Note: the PDK is modified. The flow below ran on IHP SG13G2 with a modified .lib file, in which the cells' delays, pin capacitances and power were randomly rescaled. The results are therefore not those of the original IHP SG13G2. The other PDK files (.lef, .gds, wire RC) are unchanged.

### config.mk
export PLATFORM = ihp-sg13g2
export DESIGN_NAME = adpcm_sample_player
export DESIGN_NICKNAME = d
export VERILOG_FILES = /design/src/rtl/adpcm_sample_player.sv
export SDC_FILE = /design/constraint.sdc
export NUM_CORES = 1
export LEC_CHECK = 0
export BUFFER_PORTS_ARGS = -buffer_cell sg13g2_buf_4
export CAP_MARGIN = 10
export CORE_ASPECT_RATIO = 1.4
export CORE_MARGIN = 22
export CORE_UTILIZATION = 45
export DETAILED_ROUTE_END_ITERATION = 10
export GPL_ROUTABILITY_DRIVEN = 1
export LIB_FILES = /design/modified/sg13g2_stdcell_typ_1p20V_25C.lib
export PLACE_DENSITY_LB_ADDON = 0.25
export SLEW_MARGIN = 20
export SYNTH_ARGS = -nofsm -noshare
export SYNTH_HDL_FRONTEND = slang
export SYNTH_SLANG_ARGS = --single-unit
### constraint.sdc
create_clock -name clk -period 2.58 [get_ports clk]
set_input_delay 0.129 -clock clk [delete_from_list [all_inputs] [get_ports clk]]
set_output_delay 0.129 -clock clk [all_outputs]
set_load 0.1 [all_outputs]
### src/rtl/adpcm_sample_player.sv
// ADPCM sample sequencer for the jt5205 decoder: fetches sample bytes from sound ROM with
// one byte of prefetch and feeds the decoder one nibble (high first) per sample strobe.
module adpcm_sample_player #(
  parameter int unsigned AW = 16
) (
  input  logic          clk,
  input  logic          rst,
  input  logic          sample_cen,
  input  logic          start,
  input  logic          stop,
  input  logic [AW-1:0] start_addr,
  input  logic [AW-1:0] end_addr,
  output logic          rom_cs,
  output logic [AW-1:0] rom_addr,
  input  logic [7:0]    rom_data,
  input  logic          rom_ok,
  output logic [3:0]    adpcm_din,
  output logic          adpcm_rst,
  output logic          busy,
  output logic          done,
  output logic          underrun
);

  typedef enum logic [1:0] {StIdle, StPrefetch, StPlay, StDrain} state_e;

  state_e        state_q;
  logic [7:0]    cur_byte_q, next_byte_q;
  logic          half_q, next_valid_q, more_q;
  logic [AW-1:0] fetch_addr_q, cur_addr_q, end_addr_q;

  logic       fetch_ok, fetch_issue, have_next;
  logic [7:0] avail_byte;

  assign fetch_ok    = rom_cs & rom_ok;
  // A request needs a free buffer and a cycle with rom_cs low after the previous one.
  assign fetch_issue = ((state_q == StPrefetch) || (state_q == StPlay)) && !rom_cs && more_q &&
                       !next_valid_q;
  // A byte arriving in the same cycle as the strobe is usable straight away.
  assign have_next   = next_valid_q | fetch_ok;
  assign avail_byte  = next_valid_q ? next_byte_q : rom_data;
  assign busy        = (state_q != StIdle);

  always_ff @(posedge clk) begin
    if (rst) begin
      state_q      <= StIdle;
      rom_cs       <= 1'b0;
      rom_addr     <= '0;
      adpcm_din    <= 4'd0;
      adpcm_rst    <= 1'b1;
      done         <= 1'b0;
      underrun     <= 1'b0;
      cur_byte_q   <= 8'd0;
      next_byte_q  <= 8'd0;
      half_q       <= 1'b0;
      next_valid_q <= 1'b0;
      more_q       <= 1'b0;
      fetch_addr_q <= '0;
      cur_addr_q   <= '0;
      end_addr_q   <= '0;
    end else begin
      done     <= 1'b0;
      underrun <= 1'b0;
      if (start || (stop && (state_q != StIdle))) begin
        state_q      <= StIdle;
        rom_cs       <= 1'b0;
        adpcm_din    <= 4'd0;
        adpcm_rst    <= 1'b1;
        cur_byte_q   <= 8'd0;
        next_byte_q  <= 8'd0;
        half_q       <= 1'b0;
        next_valid_q <= 1'b0;
        more_q       <= 1'b0;
        if (start) begin
          if (start_addr <= end_addr) begin
            state_q      <= StPrefetch;
            more_q       <= 1'b1;
            fetch_addr_q <= start_addr;
            end_addr_q   <= end_addr;
          end else begin
            done <= 1'b1;
          end
        end
      end else begin
        if (fetch_issue) begin
          rom_cs   <= 1'b1;
          rom_addr <= fetch_addr_q;
        end
        if (fetch_ok) begin
          rom_cs       <= 1'b0;
          fetch_addr_q <= rom_addr + AW'(1);
          more_q       <= (rom_addr < end_addr_q);
        end
        case (state_q)
          StPrefetch: begin
            if (fetch_ok) begin
              state_q    <= StPlay;
              cur_byte_q <= rom_data;
              cur_addr_q <= rom_addr;
              half_q     <= 1'b0;
              adpcm_din  <= rom_data[7:4];
              adpcm_rst  <= 1'b0;
            end
          end
          StPlay: begin
            if (fetch_ok) begin
              next_byte_q  <= rom_data;
              next_valid_q <= 1'b1;
            end
            if (sample_cen) begin
              if (!half_q) begin
                adpcm_din <= cur_byte_q[3:0];
                half_q    <= 1'b1;
              end else if (cur_addr_q == end_addr_q) begin
                state_q   <= StDrain;
                adpcm_din <= 4'd0;
              end else if (have_next) begin
                cur_byte_q   <= avail_byte;
                cur_addr_q   <= cur_addr_q + AW'(1);
                adpcm_din    <= avail_byte[7:4];
                half_q       <= 1'b0;
                next_valid_q <= 1'b0;
              end else begin
                // Stall: feed silence and keep waiting on the outstanding fetch.
                underrun  <= 1'b1;
                adpcm_din <= 4'd0;
              end
            end
          end
          StDrain: begin
            if (sample_cen) begin
              state_q   <= StIdle;
              done      <= 1'b1;
              adpcm_rst <= 1'b1;
            end
          end
          default: ;
        endcase
      end
    end
  end

endmodule
### ihp-sg13g2_excerpts/config.mk
# Some lines of ihp-sg13g2/config.mk
# A value set with ?= is a default, which the design's own settings replace.
export DONT_USE_CELLS += \
sg13g2_lgcp_1 \
sg13g2_sighold \
sg13g2_slgcp_1 \
sg13g2_dfrbp_2
export IO_PLACER_V ?= Metal2
export IO_PLACER_H ?= Metal3
export MIN_ROUTING_LAYER    ?= Metal2
export MAX_ROUTING_LAYER    ?= Metal5
### ihp-sg13g2_excerpts/tech.lef
# Some lines of ihp-sg13g2/lef/sg13g2_tech.lef
LAYER Metal2
  TYPE ROUTING ;
  DIRECTION VERTICAL ;
  PITCH 0.48 ;
  WIDTH 0.20 ;
END Metal2
LAYER Metal3
  TYPE ROUTING ;
  DIRECTION HORIZONTAL ;
  PITCH 0.42 ;
  WIDTH 0.20 ;
END Metal3
LAYER Metal4
  TYPE ROUTING ;
  DIRECTION VERTICAL ;
  PITCH 0.48 ;
  WIDTH 0.20 ;
END Metal4
LAYER Metal5
  TYPE ROUTING ;
  DIRECTION HORIZONTAL ;
  PITCH 0.42 ;
  WIDTH 0.20 ;
END Metal5
# Some lines of ihp-sg13g2/lef/sg13g2_stdcell.lef
SITE CoreSite
  CLASS CORE ;
  SIZE 0.48 BY 3.78 ;
END CoreSite
### ihp-sg13g2_excerpts/setRC.tcl
# Some lines of ihp-sg13g2/setRC.tcl
# kohm/um and pF/um, for estimates until the routed wires are extracted.
set_layer_rc -layer Metal2 -resistance 2.53519E-03 -capacitance 1.69121E-04
set_layer_rc -layer Metal3 -resistance 1.54329E-03 -capacitance 1.82832E-04
set_layer_rc -layer Metal4 -resistance 6.31424E-04 -capacitance 1.66454E-04
set_layer_rc -layer Metal5 -resistance 6.84051E-04 -capacitance 8.57431E-05
set_wire_rc -signal -resistance 2.07259E-03 -capacitance 1.73072E-04
set_wire_rc -clock -resistance 2.48603E-03 -capacitance 1.44812E-04
### ihp-sg13g2_excerpts/modified/cells.lib
/* modified .lib: these are not the original PDK's values */
/* Excerpt of the modified library that the flow read. Cells: for some kinds of gate, the type with
   the most total area after synthesis of run 1. It also covers part of the worst setup path after
   layout of run 1. Delay tables are given for some arcs of that path, cut to the rows and columns
   near its slews and loads. Further tables are examples, with their first few index points only.
   Everything else is left out. */
/* /design/modified/sg13g2_stdcell_typ_1p20V_25C.lib (modified) */
library (sg13g2_stdcell_typ_1p20V_25C) {
  delay_model : table_lookup;
  capacitive_load_unit (1,pf);
  leakage_power_unit : "1pW";
  time_unit : "1ns";
  voltage_unit : "1V";
  nom_voltage : 1.2;
  power_lut_template (POWER_7x7ds1) {
    variable_1 : input_transition_time;
    variable_2 : total_output_net_capacitance;
  }
  lu_table_template (TIMING_DELAY_7x7ds1) {
    variable_1 : input_net_transition;
    variable_2 : total_output_net_capacitance;
  }
  power_lut_template (passive_POWER_7x1ds1) {
    variable_1 : input_transition_time;
  }
  cell (sg13g2_a21oi_1) {
    area : 9.072;
    cell_leakage_power : 143.096;
    pin (Y) {
      direction : "output";
      function : "!((A1*A2)+B1)";
      timing () {
        related_pin : "A1";
        timing_sense : negative_unate;
        timing_type : combinational;
        cell_fall (TIMING_DELAY_7x7ds1) {
          index_1 ("0.0186, 0.0966, 0.174");
          index_2 ("0.001, 0.0234");
          values ( \
            "0.0489641, 0.166503", \
            "0.0851044, 0.218596", \
            "0.107714, 0.264413" \
          );
        }
      }
      internal_power () {
        related_pin : "B1";
        rise_power (POWER_7x7ds1) {
          index_1 ("0.0186, 0.0966, 0.174");
          index_2 ("0.001, 0.0234");
          values ( \
            "0.00280007, 0.00335874", \
            "0.00272585, 0.00304801", \
            "0.00291813, 0.00295243" \
          );
        }
      }
    }
    pin (A1) {
      direction : "input";
      capacitance : 0.00346601;
    }
    pin (A2) {
      direction : "input";
      capacitance : 0.00350691;
    }
    pin (B1) {
      direction : "input";
      capacitance : 0.00331003;
    }
  }
  cell (sg13g2_and2_1) {
    area : 9.072;
    cell_leakage_power : 97.7031;
    pin (X) {
      direction : "output";
      function : "(A*B)";
    }
    pin (A) {
      direction : "input";
      capacitance : 0.00378841;
    }
    pin (B) {
      direction : "input";
      capacitance : 0.00377882;
    }
  }
  cell (sg13g2_and4_2) {
    area : 16.3296;
    pin (X) {
      direction : "output";
      function : "(A*B*C*D)";
      timing () {
        related_pin : "D";
        timing_sense : positive_unate;
        timing_type : combinational;
        cell_rise (TIMING_DELAY_7x7ds1) {
          index_1 ("0.0966, 0.174, 0.3294");
          index_2 ("0.001, 0.0468");
          values ( \
            "0.310628, 0.46756", \
            "0.344933, 0.503129", \
            "0.399475, 0.561722" \
          );
        }
      }
    }
    pin (A) {
      direction : "input";
      capacitance : 0.00353677;
    }
    pin (B) {
      direction : "input";
      capacitance : 0.00371394;
    }
    pin (C) {
      direction : "input";
      capacitance : 0.00371068;
    }
    pin (D) {
      direction : "input";
      capacitance : 0.00372068;
    }
  }
  cell (sg13g2_buf_1) {
    area : 7.2576;
    cell_leakage_power : 116.936;
    pin (X) {
      direction : "output";
      function : "A";
    }
    pin (A) {
      direction : "input";
      capacitance : 0.00321401;
    }
  }
  cell (sg13g2_dfrbpq_1) {
    area : 48.9888;
    cell_leakage_power : 311.415;
    pin (Q) {
      direction : "output";
      function : "IQ";
      timing () {
        related_pin : "CLK";
        timing_sense : non_unate;
        timing_type : rising_edge;
        cell_rise (TIMING_DELAY_7x7ds1) {
          index_1 ("0.0186, 0.0966");
          index_2 ("0.001, 0.0234, 0.039");
          values ( \
            "0.154749, 0.21934, 0.262223", \
            "0.191944, 0.257105, 0.300103" \
          );
        }
      }
    }
    pin (CLK) {
      direction : "input";
      capacitance : 0.00379446;
      internal_power () {
        rise_power (passive_POWER_7x1ds1) {
          index_1 ("0.0186, 0.0966");
          values ( \
            "0.0121515, 0.0117266" \
          );
        }
      }
    }
    pin (D) {
      direction : "input";
      capacitance : 0.00194488;
    }
    pin (RESET_B) {
      direction : "input";
      capacitance : 0.00696872;
    }
    ff (IQ,IQN) {
      clear : "RESET_B'";
      clocked_on : "CLK";
      next_state : "D";
    }
  }
  cell (sg13g2_dlygate4sd3_1) {
    area : 16.3296;
    pin (X) {
      direction : "output";
      function : "A";
      timing () {
        related_pin : "A";
        timing_sense : positive_unate;
        timing_type : combinational;
        cell_rise (TIMING_DELAY_7x7ds1) {
          index_1 ("0.0186, 0.0966");
          index_2 ("0.001, 0.0234");
          values ( \
            "0.445116, 0.545612", \
            "0.497513, 0.598058" \
          );
        }
      }
    }
    pin (A) {
      direction : "input";
      capacitance : 0.00213248;
    }
  }
  cell (sg13g2_inv_1) {
    area : 5.4432;
    cell_leakage_power : 76.2339;
    pin (Y) {
      direction : "output";
      function : "!(A)";
      timing () {
        related_pin : "A";
        timing_sense : negative_unate;
        timing_type : combinational;
        cell_rise (TIMING_DELAY_7x7ds1) {
          index_1 ("0.0186, 0.0966, 0.174");
          index_2 ("0.001, 0.0234");
          values ( \
            "0.0232381, 0.0959335", \
            "0.0450117, 0.143938", \
            "0.055889, 0.181964" \
          );
        }
      }
    }
    pin (A) {
      direction : "input";
      capacitance : 0.00344094;
    }
  }
  cell (sg13g2_mux2_1) {
    area : 18.144;
    cell_leakage_power : 172.437;
    pin (X) {
      direction : "output";
      function : "(!S*A0)+(S*A1)";
      timing () {
        related_pin : "A0";
        timing_sense : positive_unate;
        timing_type : combinational;
        cell_rise (TIMING_DELAY_7x7ds1) {
          index_1 ("0.0186, 0.0966");
          index_2 ("0.001, 0.0234");
          values ( \
            "0.0847611, 0.160528", \
            "0.122863, 0.198986" \
          );
        }
      }
    }
    pin (A0) {
      direction : "input";
      capacitance : 0.0040318;
    }
    pin (A1) {
      direction : "input";
      capacitance : 0.00418268;
    }
    pin (S) {
      direction : "input";
      capacitance : 0.00732295;
    }
  }
  cell (sg13g2_nand2_1) {
    area : 7.2576;
    cell_leakage_power : 57.6844;
    pin (Y) {
      direction : "output";
      function : "!(A*B)";
      internal_power () {
        related_pin : "B";
        rise_power (POWER_7x7ds1) {
          index_1 ("0.0186, 0.0966, 0.174");
          index_2 ("0.001, 0.0234, 0.039");
          values ( \
            "0.00324167, 0.00348686, 0.00344584", \
            "0.00298816, 0.00326064, 0.00326927", \
            "0.00318149, 0.00315815, 0.00321982" \
          );
        }
      }
    }
    pin (A) {
      direction : "input";
      capacitance : 0.00395372;
    }
    pin (B) {
      direction : "input";
      capacitance : 0.00408002;
    }
  }
  cell (sg13g2_nand3_1) {
    area : 9.072;
    pin (Y) {
      direction : "output";
      function : "!(A*B*C)";
      timing () {
        related_pin : "C";
        timing_sense : negative_unate;
        timing_type : combinational;
        cell_rise (TIMING_DELAY_7x7ds1) {
          index_1 ("0.0186, 0.0966");
          index_2 ("0.001, 0.0234");
          values ( \
            "0.0310727, 0.0949352", \
            "0.0611361, 0.138196" \
          );
        }
      }
    }
    pin (A) {
      direction : "input";
      capacitance : 0.00394528;
    }
    pin (B) {
      direction : "input";
      capacitance : 0.004123;
    }
    pin (C) {
      direction : "input";
      capacitance : 0.00408146;
    }
  }
  cell (sg13g2_nor2b_1) {
    area : 9.072;
    cell_leakage_power : 109.417;
    pin (Y) {
      direction : "output";
      function : "!(A+!B_N)";
    }
    pin (A) {
      direction : "input";
      capacitance : 0.00321583;
    }
    pin (B_N) {
      direction : "input";
      capacitance : 0.00249252;
    }
  }
  cell (sg13g2_nor3_1) {
    area : 9.072;
    pin (Y) {
      direction : "output";
      function : "!(A+B+C)";
      timing () {
        related_pin : "C";
        timing_sense : negative_unate;
        timing_type : combinational;
        cell_rise (TIMING_DELAY_7x7ds1) {
          index_1 ("0.0186, 0.0966, 0.174");
          index_2 ("0.001, 0.0234");
          values ( \
            "0.0747592, 0.348028", \
            "0.108702, 0.388035", \
            "0.131101, 0.42928" \
          );
        }
      }
    }
    pin (A) {
      direction : "input";
      capacitance : 0.00331208;
    }
    pin (B) {
      direction : "input";
      capacitance : 0.00332449;
    }
    pin (C) {
      direction : "input";
      capacitance : 0.00318864;
    }
  }
  cell (sg13g2_o21ai_1) {
    area : 9.072;
    cell_leakage_power : 154.501;
    pin (Y) {
      direction : "output";
      function : "!((A1+A2)*B1)";
      timing () {
        related_pin : "A1";
        timing_sense : negative_unate;
        timing_type : combinational;
        cell_rise (TIMING_DELAY_7x7ds1) {
          index_1 ("0.0186, 0.0966, 0.174");
          index_2 ("0.001, 0.0234, 0.039");
          values ( \
            "0.0681783, 0.2281, 0.337604", \
            "0.0972553, 0.261153, 0.370945", \
            "0.116162, 0.28944, 0.399635" \
          );
        }
      }
    }
    pin (A1) {
      direction : "input";
      capacitance : 0.00441673;
    }
    pin (A2) {
      direction : "input";
      capacitance : 0.00437619;
    }
    pin (B1) {
      direction : "input";
      capacitance : 0.00420462;
    }
  }
  cell (sg13g2_or2_1) {
    area : 9.072;
    cell_leakage_power : 79.2775;
    pin (X) {
      direction : "output";
      function : "(A+B)";
    }
    pin (A) {
      direction : "input";
      capacitance : 0.00271563;
    }
    pin (B) {
      direction : "input";
      capacitance : 0.00252683;
    }
  }
  cell (sg13g2_or4_1) {
    area : 14.5152;
    pin (X) {
      direction : "output";
      function : "(A+B+C+D)";
      timing () {
        related_pin : "B";
        timing_sense : positive_unate;
        timing_type : combinational;
        cell_fall (TIMING_DELAY_7x7ds1) {
          index_1 ("0.0186, 0.0966");
          index_2 ("0.001, 0.0234");
          values ( \
            "0.302813, 0.447991", \
            "0.347111, 0.492551" \
          );
        }
      }
    }
    pin (A) {
      direction : "input";
      capacitance : 0.00284664;
    }
    pin (B) {
      direction : "input";
      capacitance : 0.00274687;
    }
    pin (C) {
      direction : "input";
      capacitance : 0.00271083;
    }
    pin (D) {
      direction : "input";
      capacitance : 0.00262052;
    }
  }
  cell (sg13g2_tiehi) {
    area : 7.2576;
    cell_leakage_power : 40.6463;
    pin (L_HI) {
      direction : "output";
      function : "1";
    }
  }
  cell (sg13g2_xor2_1) {
    area : 14.5152;
    cell_leakage_power : 147.854;
    pin (X) {
      direction : "output";
      function : "(A^B)";
      timing () {
        related_pin : "A";
        timing_sense : non_unate;
        timing_type : combinational;
        cell_rise (TIMING_DELAY_7x7ds1) {
          index_1 ("0.0186, 0.0966, 0.174");
          index_2 ("0.001, 0.0234, 0.039");
          values ( \
            "0.0722332, 0.23452, 0.345671", \
            "0.107428, 0.275233, 0.386745", \
            "0.128965, 0.309505, 0.42195" \
          );
        }
      }
    }
    pin (A) {
      direction : "input";
      capacitance : 0.00626234;
    }
    pin (B) {
      direction : "input";
      capacitance : 0.00559781;
    }
  }
}
(results with the modified .lib)
# The excerpt's cells in the synthesized netlist of run 1
[synth_cell_usage]
columns = ["cell", "count", "area_um2"]
rows = [
  ["dfrbpq_1", 89, 4360.0],
  ["a21oi_1", 77, 698.5],
  ["nand2_1", 96, 696.7],
  ["o21ai_1", 62, 562.5],
  ["nor2b_1", 44, 399.2],
  ["mux2_1", 20, 362.9],
  ["xor2_1", 22, 319.3],
  ["nand3_1", 27, 244.9],
  ["buf_1", 25, 181.4],
  ["or2_1", 13, 117.9],
  ["inv_1", 21, 114.3],
  ["and2_1", 12, 108.9],
  ["nor3_1", 12, 108.9],
  ["and4_2", 1, 16.3],
  ["or4_1", 1, 14.5],
  ["tiehi", 1, 7.3],
  ["types not in the excerpt (18)", 191, 2031.9],
  ["total", 714, 10345.5],
]

# Slew, load and delay along the final worst setup path of run 1
# Loads are pin plus wire capacitance. Wire resistance can move a delay away from a plain table lookup.
[layout_path_start]
path_kind = "input to register"
input_arrival_ns = 0.1290
[layout_arcs]
columns = ["cell", "arc", "edges", "input_wire_delay_ns", "in_slew_ns", "load_cap_pF", "cell_delay_ns"]
rows = [
  ["dlygate4sd3_1", "A->X", "rise->rise", 0.0000, 0.0001, 0.0078, 0.4632],
  ["buf_4", "A->X", "rise->rise", 0.0001, 0.0664, 0.0209, 0.1454],
  ["nor2b_1", "A->Y", "rise->fall", 0.0006, 0.0497, 0.0077, 0.0662],
  ["or4_1", "B->X", "fall->fall", 0.0000, 0.0498, 0.0076, 0.3633],
  ["nor3_1", "C->Y", "fall->rise", 0.0001, 0.0915, 0.0050, 0.1561],
  ["and4_2", "D->X", "rise->rise", 0.0000, 0.1469, 0.0245, 0.4136],
  ["a21oi_2", "A1->Y", "rise->fall", 0.0005, 0.1412, 0.0265, 0.1763],
  ["buf_4", "A->X", "fall->fall", 0.0003, 0.1355, 0.0357, 0.1765],
  ["buf_2", "A->X", "fall->fall", 0.0008, 0.0566, 0.0247, 0.1430],
  ["nand3_1", "C->Y", "fall->rise", 0.0002, 0.0648, 0.0047, 0.0606],
  ["a21oi_1", "A1->Y", "rise->fall", 0.0000, 0.0540, 0.0038, 0.0808],
  ["dlygate4sd3_1", "A->X", "fall->fall", 0.0000, 0.0628, 0.0031, 0.5039],
]
[layout_path_end]
arrival_ns = 2.8807
t_required_ns = 2.9362
slack_ns = 0.0556

(results with the modified .lib)
==> impl_results.md, run 1 <==
- GRT Residual Overflow: 0
- Via count: 5,892
- Vias/cell: between 6 and 7
- CP max FO: 7
- Worst hold path stage count: 3
- Failing checks: max-fanout violations
- Yosys reg bits: 89
- Worst slew pin tran: about 0.66 ns
- Worst r2r src: state_q[0]$_SDFFE_PP0P_
- Status: finished, violations left
- Global-route wire length before repair: 38.87 mm
- Power per standard cell area: 365.3 nW/um2
- Slew margin rel.: 73.72%
- Avg Cell Area, Syn: 14.49 um2
- Startpoint types: input pin
- Max-fanout violation count: 1
- Skew final: 0.009232 ns
- Overall Global Routing Usage: 8.997%
- Critical Path AT: 2.88 ns
- Minimum clock period: 2.524 ns
- Overall die area: between 30,000 and 40,000 um2
- Placer Congestion: 0.5421
- Metal3 wire len: 9.996 mm
- Final instance area: ~13,000 um2
- Max_cap viols: 0
- Iter 0 DRT Violations: between 500 and 600
- Worst Hold Slack: 0.01893 ns
- Residual DRC count: 0
- CTS H-Tree Depth: 4
- Reg2reg setup slack: 0.21 ns
- Cells after Synth: 714
- Slew Viols, Final: 0
- Metal4 WL: roughly 2.2 mm
- PortBufs: 70
- Crit share post-route: between 90% and 100%
- Clock Path Buffers: 2
- Hpwl dp: 20.35 mm
- Num tapcells: 0
- Synth Flop Type: dfrbpq_1
- Vias in the first global route: 5,606
- Synthesized area: 10,350 um2
- Die Y: 223.4 um
- FF-to-FF path depth: 9
- LEAKAGE: 498.0 nW
- Clock Sinks: 89
- Max frequency: a little under 400 MHz
- Layout area overhead: 29.10%
- Io pins: 71
- CTS tree: done
- Row cnt: 47
- Clock Root Buffer: buf_8
- Crit-path slowest cell: dlygate4sd3_1
- Core Region: about 23,000 um2
- Clock insertion delay at the later pin of the skew report: around 0.48 ns
- Yosys warning count: 1
- Drt total wl: between 20 and 30 mm
- Clock slew at reported path FFs: 0.05 ns
- Max incr delay on CP: 0.50 ns
- Setup CP Type: in2reg
- Critical Path RT: between 2 and 3 ns
- R2r endpoint: fetch_addr_q[6]$_SDFFE_PP0P_
- Antenna diodes: 0
- Hold endpoint: end_addr_q[5]$_SDFFE_PP0P_
- TritonCTS Buffers: 17
- Post-route Metal2 wirelength: 13.19 mm
- Cell chain of the critical path: dlygate4sd3_1 -> buf_4 -> nor2b_1 -> or4_1 -> nor3_1 -> and4_2 -> a21oi_2 -> buf_4 -> buf_2 -> nand3_1 -> a21oi_1 -> dlygate4sd3_1
- Min-delay worst type: in2reg
- Final Hold Vio Count: 0
- Nets@finish: 985
- Unique cell type count in the Yosys netlist: 34
- Share of layout cells above drive strength 1: between 10% and 20%
- Post-route ant nets: 0
- DRT Pass-1 Iters: 5
- Worst Min Path Start: end_addr[5]
- Dpl cell area: 12,070 um2
- Initial antenna violation count: 0
- Routed len/inst: 26.88 um
- Die extent in x: 172.1 um
- Worst Setup End Kind: flip-flop
- Pin count of the biggest net entering global routing: 17
- Peak supply drop: 3971 uV
- Initial core utilization: between 40% and 50%
- Final setup viols: 0
- Highest routed layer: Metal5
- Register area share after synthesis: 42.14%
layout by cell type (no fill, tap or decap), types with 2 or more instances in the layout:
master / n
a21o_1: 7
a21oi_1: 76
a21oi_2: 4
a221oi_1: 19
a22oi_1: 6
and2_1: 12
and4_1: 4
and4_2: 2
buf_1: 61
buf_16: 16
buf_2: 12
buf_4: 72
dfrbpq_1: 89
dlygate4sd3_1: 26
inv_1: 21
mux2_1: 20
nand2_1: 96
nand2b_1: 47
nand3_1: 27
nand4_1: 16
nor2_1: 39
nor2b_1: 44
nor3_1: 12
nor4_1: 8
o21ai_1: 62
or2_1: 13
tiehi: 89
xnor2_1: 14
xor2_1: 22
where the power goes:
group	switching, mW	total, mW	internal, mW
clock	0.559	2.36	1.80
sequential	0.0211	2.11	2.09
combinational	0.182	0.408	0.226
area by class of cell:
type                            instances  area [um2]
Timing Repair Buffer                  164        1958
Sequential cell                        89        4360
Multi-Input combinational cell        557        5465
Tie cell                               89       645.9
Clock buffer                           24       812.9
Fill cell                            1257        9328
Inverter                               21       114.3
state kept, by name (all words and copies together), names as in the netlist:
signal        flops
half_q            1
cur_addr_q       16
underrun          1
rom_addr         16
next_byte_q       8
next_valid_q      1
done              1
state_q           2
fetch_addr_q     16
cur_byte_q        4
end_addr_q       16
adpcm_rst         1
rom_cs            1
adpcm_din         4
more_q            1
worst max path at each step:
| stage | depth (start not counted) | endpoint | startpoint |
|---|---|---|---|
| after detailed placement | 8 | cur_addr_q[2]$_SDFFE_PP0P_ | cur_addr_q[14]$_SDFFE_PP0P_ |
| after CTS | 12 | fetch_addr_q[6]$_SDFFE_PP0P_ | end_addr[1] |
| after global routing | 12 | fetch_addr_q[6]$_SDFFE_PP0P_ | end_addr[1] |
| final | 12 | fetch_addr_q[6]$_SDFFE_PP0P_ | end_addr[1] |
| after global placement | 10 | fetch_addr_q[12]$_SDFFE_PP0P_ | end_addr[14] |
| after floorplan | 9 | cur_addr_q[12]$_SDFFE_PP0P_ | state_q[0]$_SDFFE_PP0P_ |
worst max-delay path, delay by kind of cell:
kind	cells	cell delay, ns
simple gates	5	1.06
compound gates	2	0.26
buf+inv	5	1.43
cell families (layout without fill, tap and decap cells):
logic type / count (synthesis) / after routing / synth area share, %
multiplexers: 20 / 20 / 3.508
buffers and inverters: 67 / 209 / 5.051
flip-flops: 89 / 89 / 42.14
other: 1 / 89 / 0.07015
AO/OA/AOI/OAI: 175 / 175 / 16.89
AND/OR/NAND/NOR: 326 / 326 / 27.29
XOR/XNOR: 36 / 36 / 5.051
timing repair:
item                                    in CTS  in global routing
endpoints found under the setup margin       0                  1
hold buffers                                26                  0
setup buffers                                0                  4
gates resized for setup                      0                  6
hold endpoints to repair                    32                  0
stage by stage:
step                       TNS [ns]  util [%]  power (mW)  instances  setup slack (ns)
after global placement            0     53.20       2.491        890            0.3848
final                             0     58.88       4.879        944           0.05557
after detailed placement          0     53.20       2.497        890            0.3467
after global routing      -0.006783     58.88       4.984        944         -0.006783
after CTS                         0     58.65       4.897        940           0.02085
after floorplan                   0         -       2.366        802            0.1561
per-layer routing:
layer / GRT usage, % / up-vias
Metal1: - / 2893
Metal2: 24.56 / 2701
Metal3: 12.24 / 296
Metal4: 0.4868 / 2
Metal5: 0 / -
cell usage after synthesis, types with 13 or more instances:
cell type | instances | area share, %
nor2b_1 | 44 | 3.9
mux2_1 | 20 | 3.5
xor2_1 | 22 | 3.1
nand4_1 | 16 | 1.7
a21oi_1 | 77 | 6.8
nand2_1 | 96 | 6.7
dfrbpq_1 | 89 | 42
buf_1 | 25 | 1.8
nor2_1 | 39 | 2.7
xnor2_1 | 14 | 2.0
a221oi_1 | 19 | 2.7
nand3_1 | 27 | 2.4
or2_1 | 13 | 1.1
buf_2 | 16 | 1.4
o21ai_1 | 62 | 5.4
nand2b_1 | 47 | 4.1
inv_1 | 21 | 1.1
(Power assumes the default switching activity.)
==> run 2, diff against run 1 <==
--- a/config.mk
+++ b/config.mk
@@ -5,12 +5,12 @@
 export SDC_FILE = /design/constraint.sdc
 export NUM_CORES = 1
 export LEC_CHECK = 0
-export BUFFER_PORTS_ARGS = -buffer_cell sg13g2_buf_4
 export CAP_MARGIN = 10
 export CORE_ASPECT_RATIO = 1.4
 export CORE_MARGIN = 22
 export CORE_UTILIZATION = 45
 export DETAILED_ROUTE_END_ITERATION = 10
+export DONT_BUFFER_PORTS = 1
 export GPL_ROUTABILITY_DRIVEN = 1
 export LIB_FILES = /design/modified/sg13g2_stdcell_typ_1p20V_25C.lib
 export PLACE_DENSITY_LB_ADDON = 0.25
(results with the modified .lib)
==> impl_results.md, run 2 (synthesized netlist as in run 1, its figures left out) <==
- Share of layout cells above drive strength 1: 4.208% (was 11.86%)
- Num tapcells: 0 (unchanged)
- Setup TNS: 0 ns (unchanged)
- CP max FO: 8 (was 7)
- Cell chain of the critical path: or2_1 -> a21o_1 -> buf_1 -> buf_1 -> buf_1 -> nand2_1 -> o21ai_1 -> o21ai_1 -> a21oi_1 (was dlygate4sd3_1 -> buf_4 -> nor2b_1 -> or4_1 -> nor3_1 -> and4_2 -> a21oi_2 -> buf_4 -> buf_2 -> nand3_1 -> a21oi_1 -> dlygate4sd3_1)
- Vias/cell: 6.369 (was 6.242)
- Peak supply drop: 10,620 uV (was 3971 uV)
- Pin count of the biggest net entering global routing: 82 (was 17)
- Worst path bufs/invs: 3 (was 5)
- Via count: 5,777 (was 5,892)
- Critical Path AT: 2.60 ns (was 2.88 ns)
- Die extent in x: 172.1 um (unchanged)
- Clock insertion delay at the later pin of the skew report: 0.48 ns (about the same)
- DRT Pass-1 Iters: 4 (was 5)
- Inst Count DP: 818 (was 890)
- Core Region: 22,680 um2 (unchanged)
- Reg2reg setup slack: 0.31 ns (was 0.21 ns)
- Io pins: 71 (unchanged)
- Minimum clock period: 2.265 ns (was 2.524 ns)
- Setup CP Type: reg2reg (was in2reg)
- Post-route Metal2 wirelength: 14.00 mm (was 13.19 mm)
- Residual DRC count: 0 (unchanged)
- Vias in the first global route: 5,439 (was 5,606)
- Worst Setup End Kind: flip-flop (unchanged)
- Overall die area: 38,460 um2 (unchanged)
- Clock Path Buffers: 2 (unchanged)
- Status: finished, violations left (unchanged)
- Final Hold Vio Count: 0 (unchanged)
- Drt total wl: 26.18 mm (was 25.38 mm)
- Global-route wire length before repair: 38.68 mm (was 38.87 mm)
- Slew margin rel.: 69.12% (was 73.72%)
- Row cnt: 47 (unchanged)
- CP startpoint: state_q[0]$_SDFFE_PP0P_ (was end_addr[1])
- Skew final: 0.01846 ns (was 0.009232 ns)
- Non-filler instance count after layout: 907 (was 944)
- Failing checks: max-fanout violations (unchanged)
- Initial antenna violation count: 1 (was 0)
- Initial core utilization: 45.61% (unchanged)
- Metal4 WL: 1.673 mm (was 2.190 mm)
- Clock Sinks: 89 (unchanged)
- R2r endpoint: fetch_addr_q[12]$_SDFFE_PP0P_ (was fetch_addr_q[6]$_SDFFE_PP0P_)
- Worst hold path stage count: 3 (unchanged)
- Max_cap viols: 0 (unchanged)
- Metal3 wire len: 10.50 mm (was 9.996 mm)
- Crit-path most repeated cell: buf_1
- TritonCTS Buffers: 17 (unchanged)
- Critical Path RT: 2.92 ns (was 2.94 ns)
- Iter 0 DRT Violations: 481 (was 548)
- Overall Global Routing Usage: 9.072% (was 8.997%)
- Hpwl dp: 19.69 mm (was 20.35 mm)
- CTS tree: done (unchanged)
- Max incr delay on CP: 0.32 ns (was 0.50 ns)
- Most frequent cells in the layout: nand2_1, dfrbpq_1, tiehi (unchanged)
- Layout area overhead: 23.29% (was 29.10%)
- GRT Residual Overflow: 0 (unchanged)
- Final setup viols: 0 (unchanged)
- Die Y: 223.4 um (unchanged)
- Worst slew pin tran: 0.7742 ns (was 0.6590 ns)
- Slew Viols, Final: 0 (unchanged)
- Max frequency: 441.4 MHz (was 396.1 MHz)
- Commonest non-fill, non-tap cell in the layout: nand2_1 (unchanged)
- Placer Congestion: 0.5652 (was 0.5421)
- RSZ-0062 raised after global routing: no
- Min-delay worst type: in2reg (unchanged)
- Max-fanout violation count: 1 (unchanged)
- LEAKAGE: 511.1 nW (was 498.0 nW)
- Routed len/inst: 28.87 um (was 26.88 um)
- Final Power: 4.835 mW (was 4.879 mW)
- Clock Root Buffer: buf_8 (unchanged)
- Power per standard cell area: 379.1 nW/um2 (was 365.3 nW/um2)
- Hold endpoint: more_q$_SDFFE_PP0P_ (was end_addr_q[5]$_SDFFE_PP0P_)
- CP delay by family, top: buffers and inverters (unchanged)
- Clock slew at reported path FFs: 0.05 ns (about the same)
- CTS H-Tree Depth: 4 (unchanged)
- Crit share post-route: 87.80% (was 97.85%)
- Nets@finish: 944 (was 985)
- Worst r2r src: state_q[0]$_SDFFE_PP0P_ (unchanged)
- Post-route ant nets: 0 (unchanged)
- Worst Min Path Start: start (was end_addr[5])
- Crit-path slowest cell: buf_1 (was dlygate4sd3_1)
- PortBufs: 0 (was 70)
- FF-to-FF path depth: 9 (unchanged)
- Startpoint types: flip-flop (was input pin)
## run 2: cell count changes in the layout (fill, tap and decap cells not counted), moves of 4 or more
cell | before | now
antennanp | 0 | 4
buf_1 | 61 | 70
buf_4 | 72 | 0
dlygate4sd3_1 | 26 | 47
## run 2: timing repair
item,CTS,global route
endpoints found under the setup margin,0,0
hold buffers,47,0
hold endpoints to repair,88,0
resized for setup,0,0
setup buffers,0,0
## run 2: how the worst max path moves through the flow
stage                     depth (start not counted)  slack (ns)                       endpoint
after floorplan                                   9        0.16    cur_addr_q[12]$_SDFFE_PP0P_
after global placement                            8        0.30     end_addr_q[7]$_SDFFE_PP0P_
after detailed placement                          8        0.22     end_addr_q[3]$_SDFFE_PP0P_
after CTS                                         9        0.24     cur_addr_q[5]$_SDFFE_PP0P_
after global routing                              9        0.12  fetch_addr_q[12]$_SDFFE_PP0P_
final                                             9        0.31  fetch_addr_q[12]$_SDFFE_PP0P_
## run 2: final cells by class
cell class              count  area, um2
tie cells                  89      645.9
multi-input cells         557       5456
flip-flops and latches     89       4360
inverters                  21      114.3
diodes                      4      21.77
clock buffers              24      812.9
repair buffers            123       1344
fillers                  1268       9928
## run 2: routing by layer
metal   up-vias  share of wire [%]  GRT usage [%]
Metal1     2815                  -              -
Metal2     2707                 53          24.19
Metal3      253                 40          12.84
Metal5        -              0.015              0
Metal4        2                6.4         0.4404
## run 2: worst min-delay path: stages
cell     delay (ns)
nand2_1        0.05
and2_1         0.21
o21ai_1        0.09
## run 2: report_power, final
group	switching, mW	internal (mW)
registers	0.0226	2.09
logic	0.164	0.194
clock network	0.563	1.80
## run 2: stage by stage
step           worst slack [ns]  cell area (um2)  hold slack, ns  utilization (%)
2_1_floorplan            0.1561            10980          0.2516                -
3_3_place_gp             0.2995            11050          0.2361            48.72
3_5_place_dp             0.2191            11050          0.2362            48.72
4_1_cts                  0.2378            12630         0.01170            55.69
5_1_grt                  0.1154            12730         0.01567            56.14
6_report                 0.3146            12760         0.03615            56.23
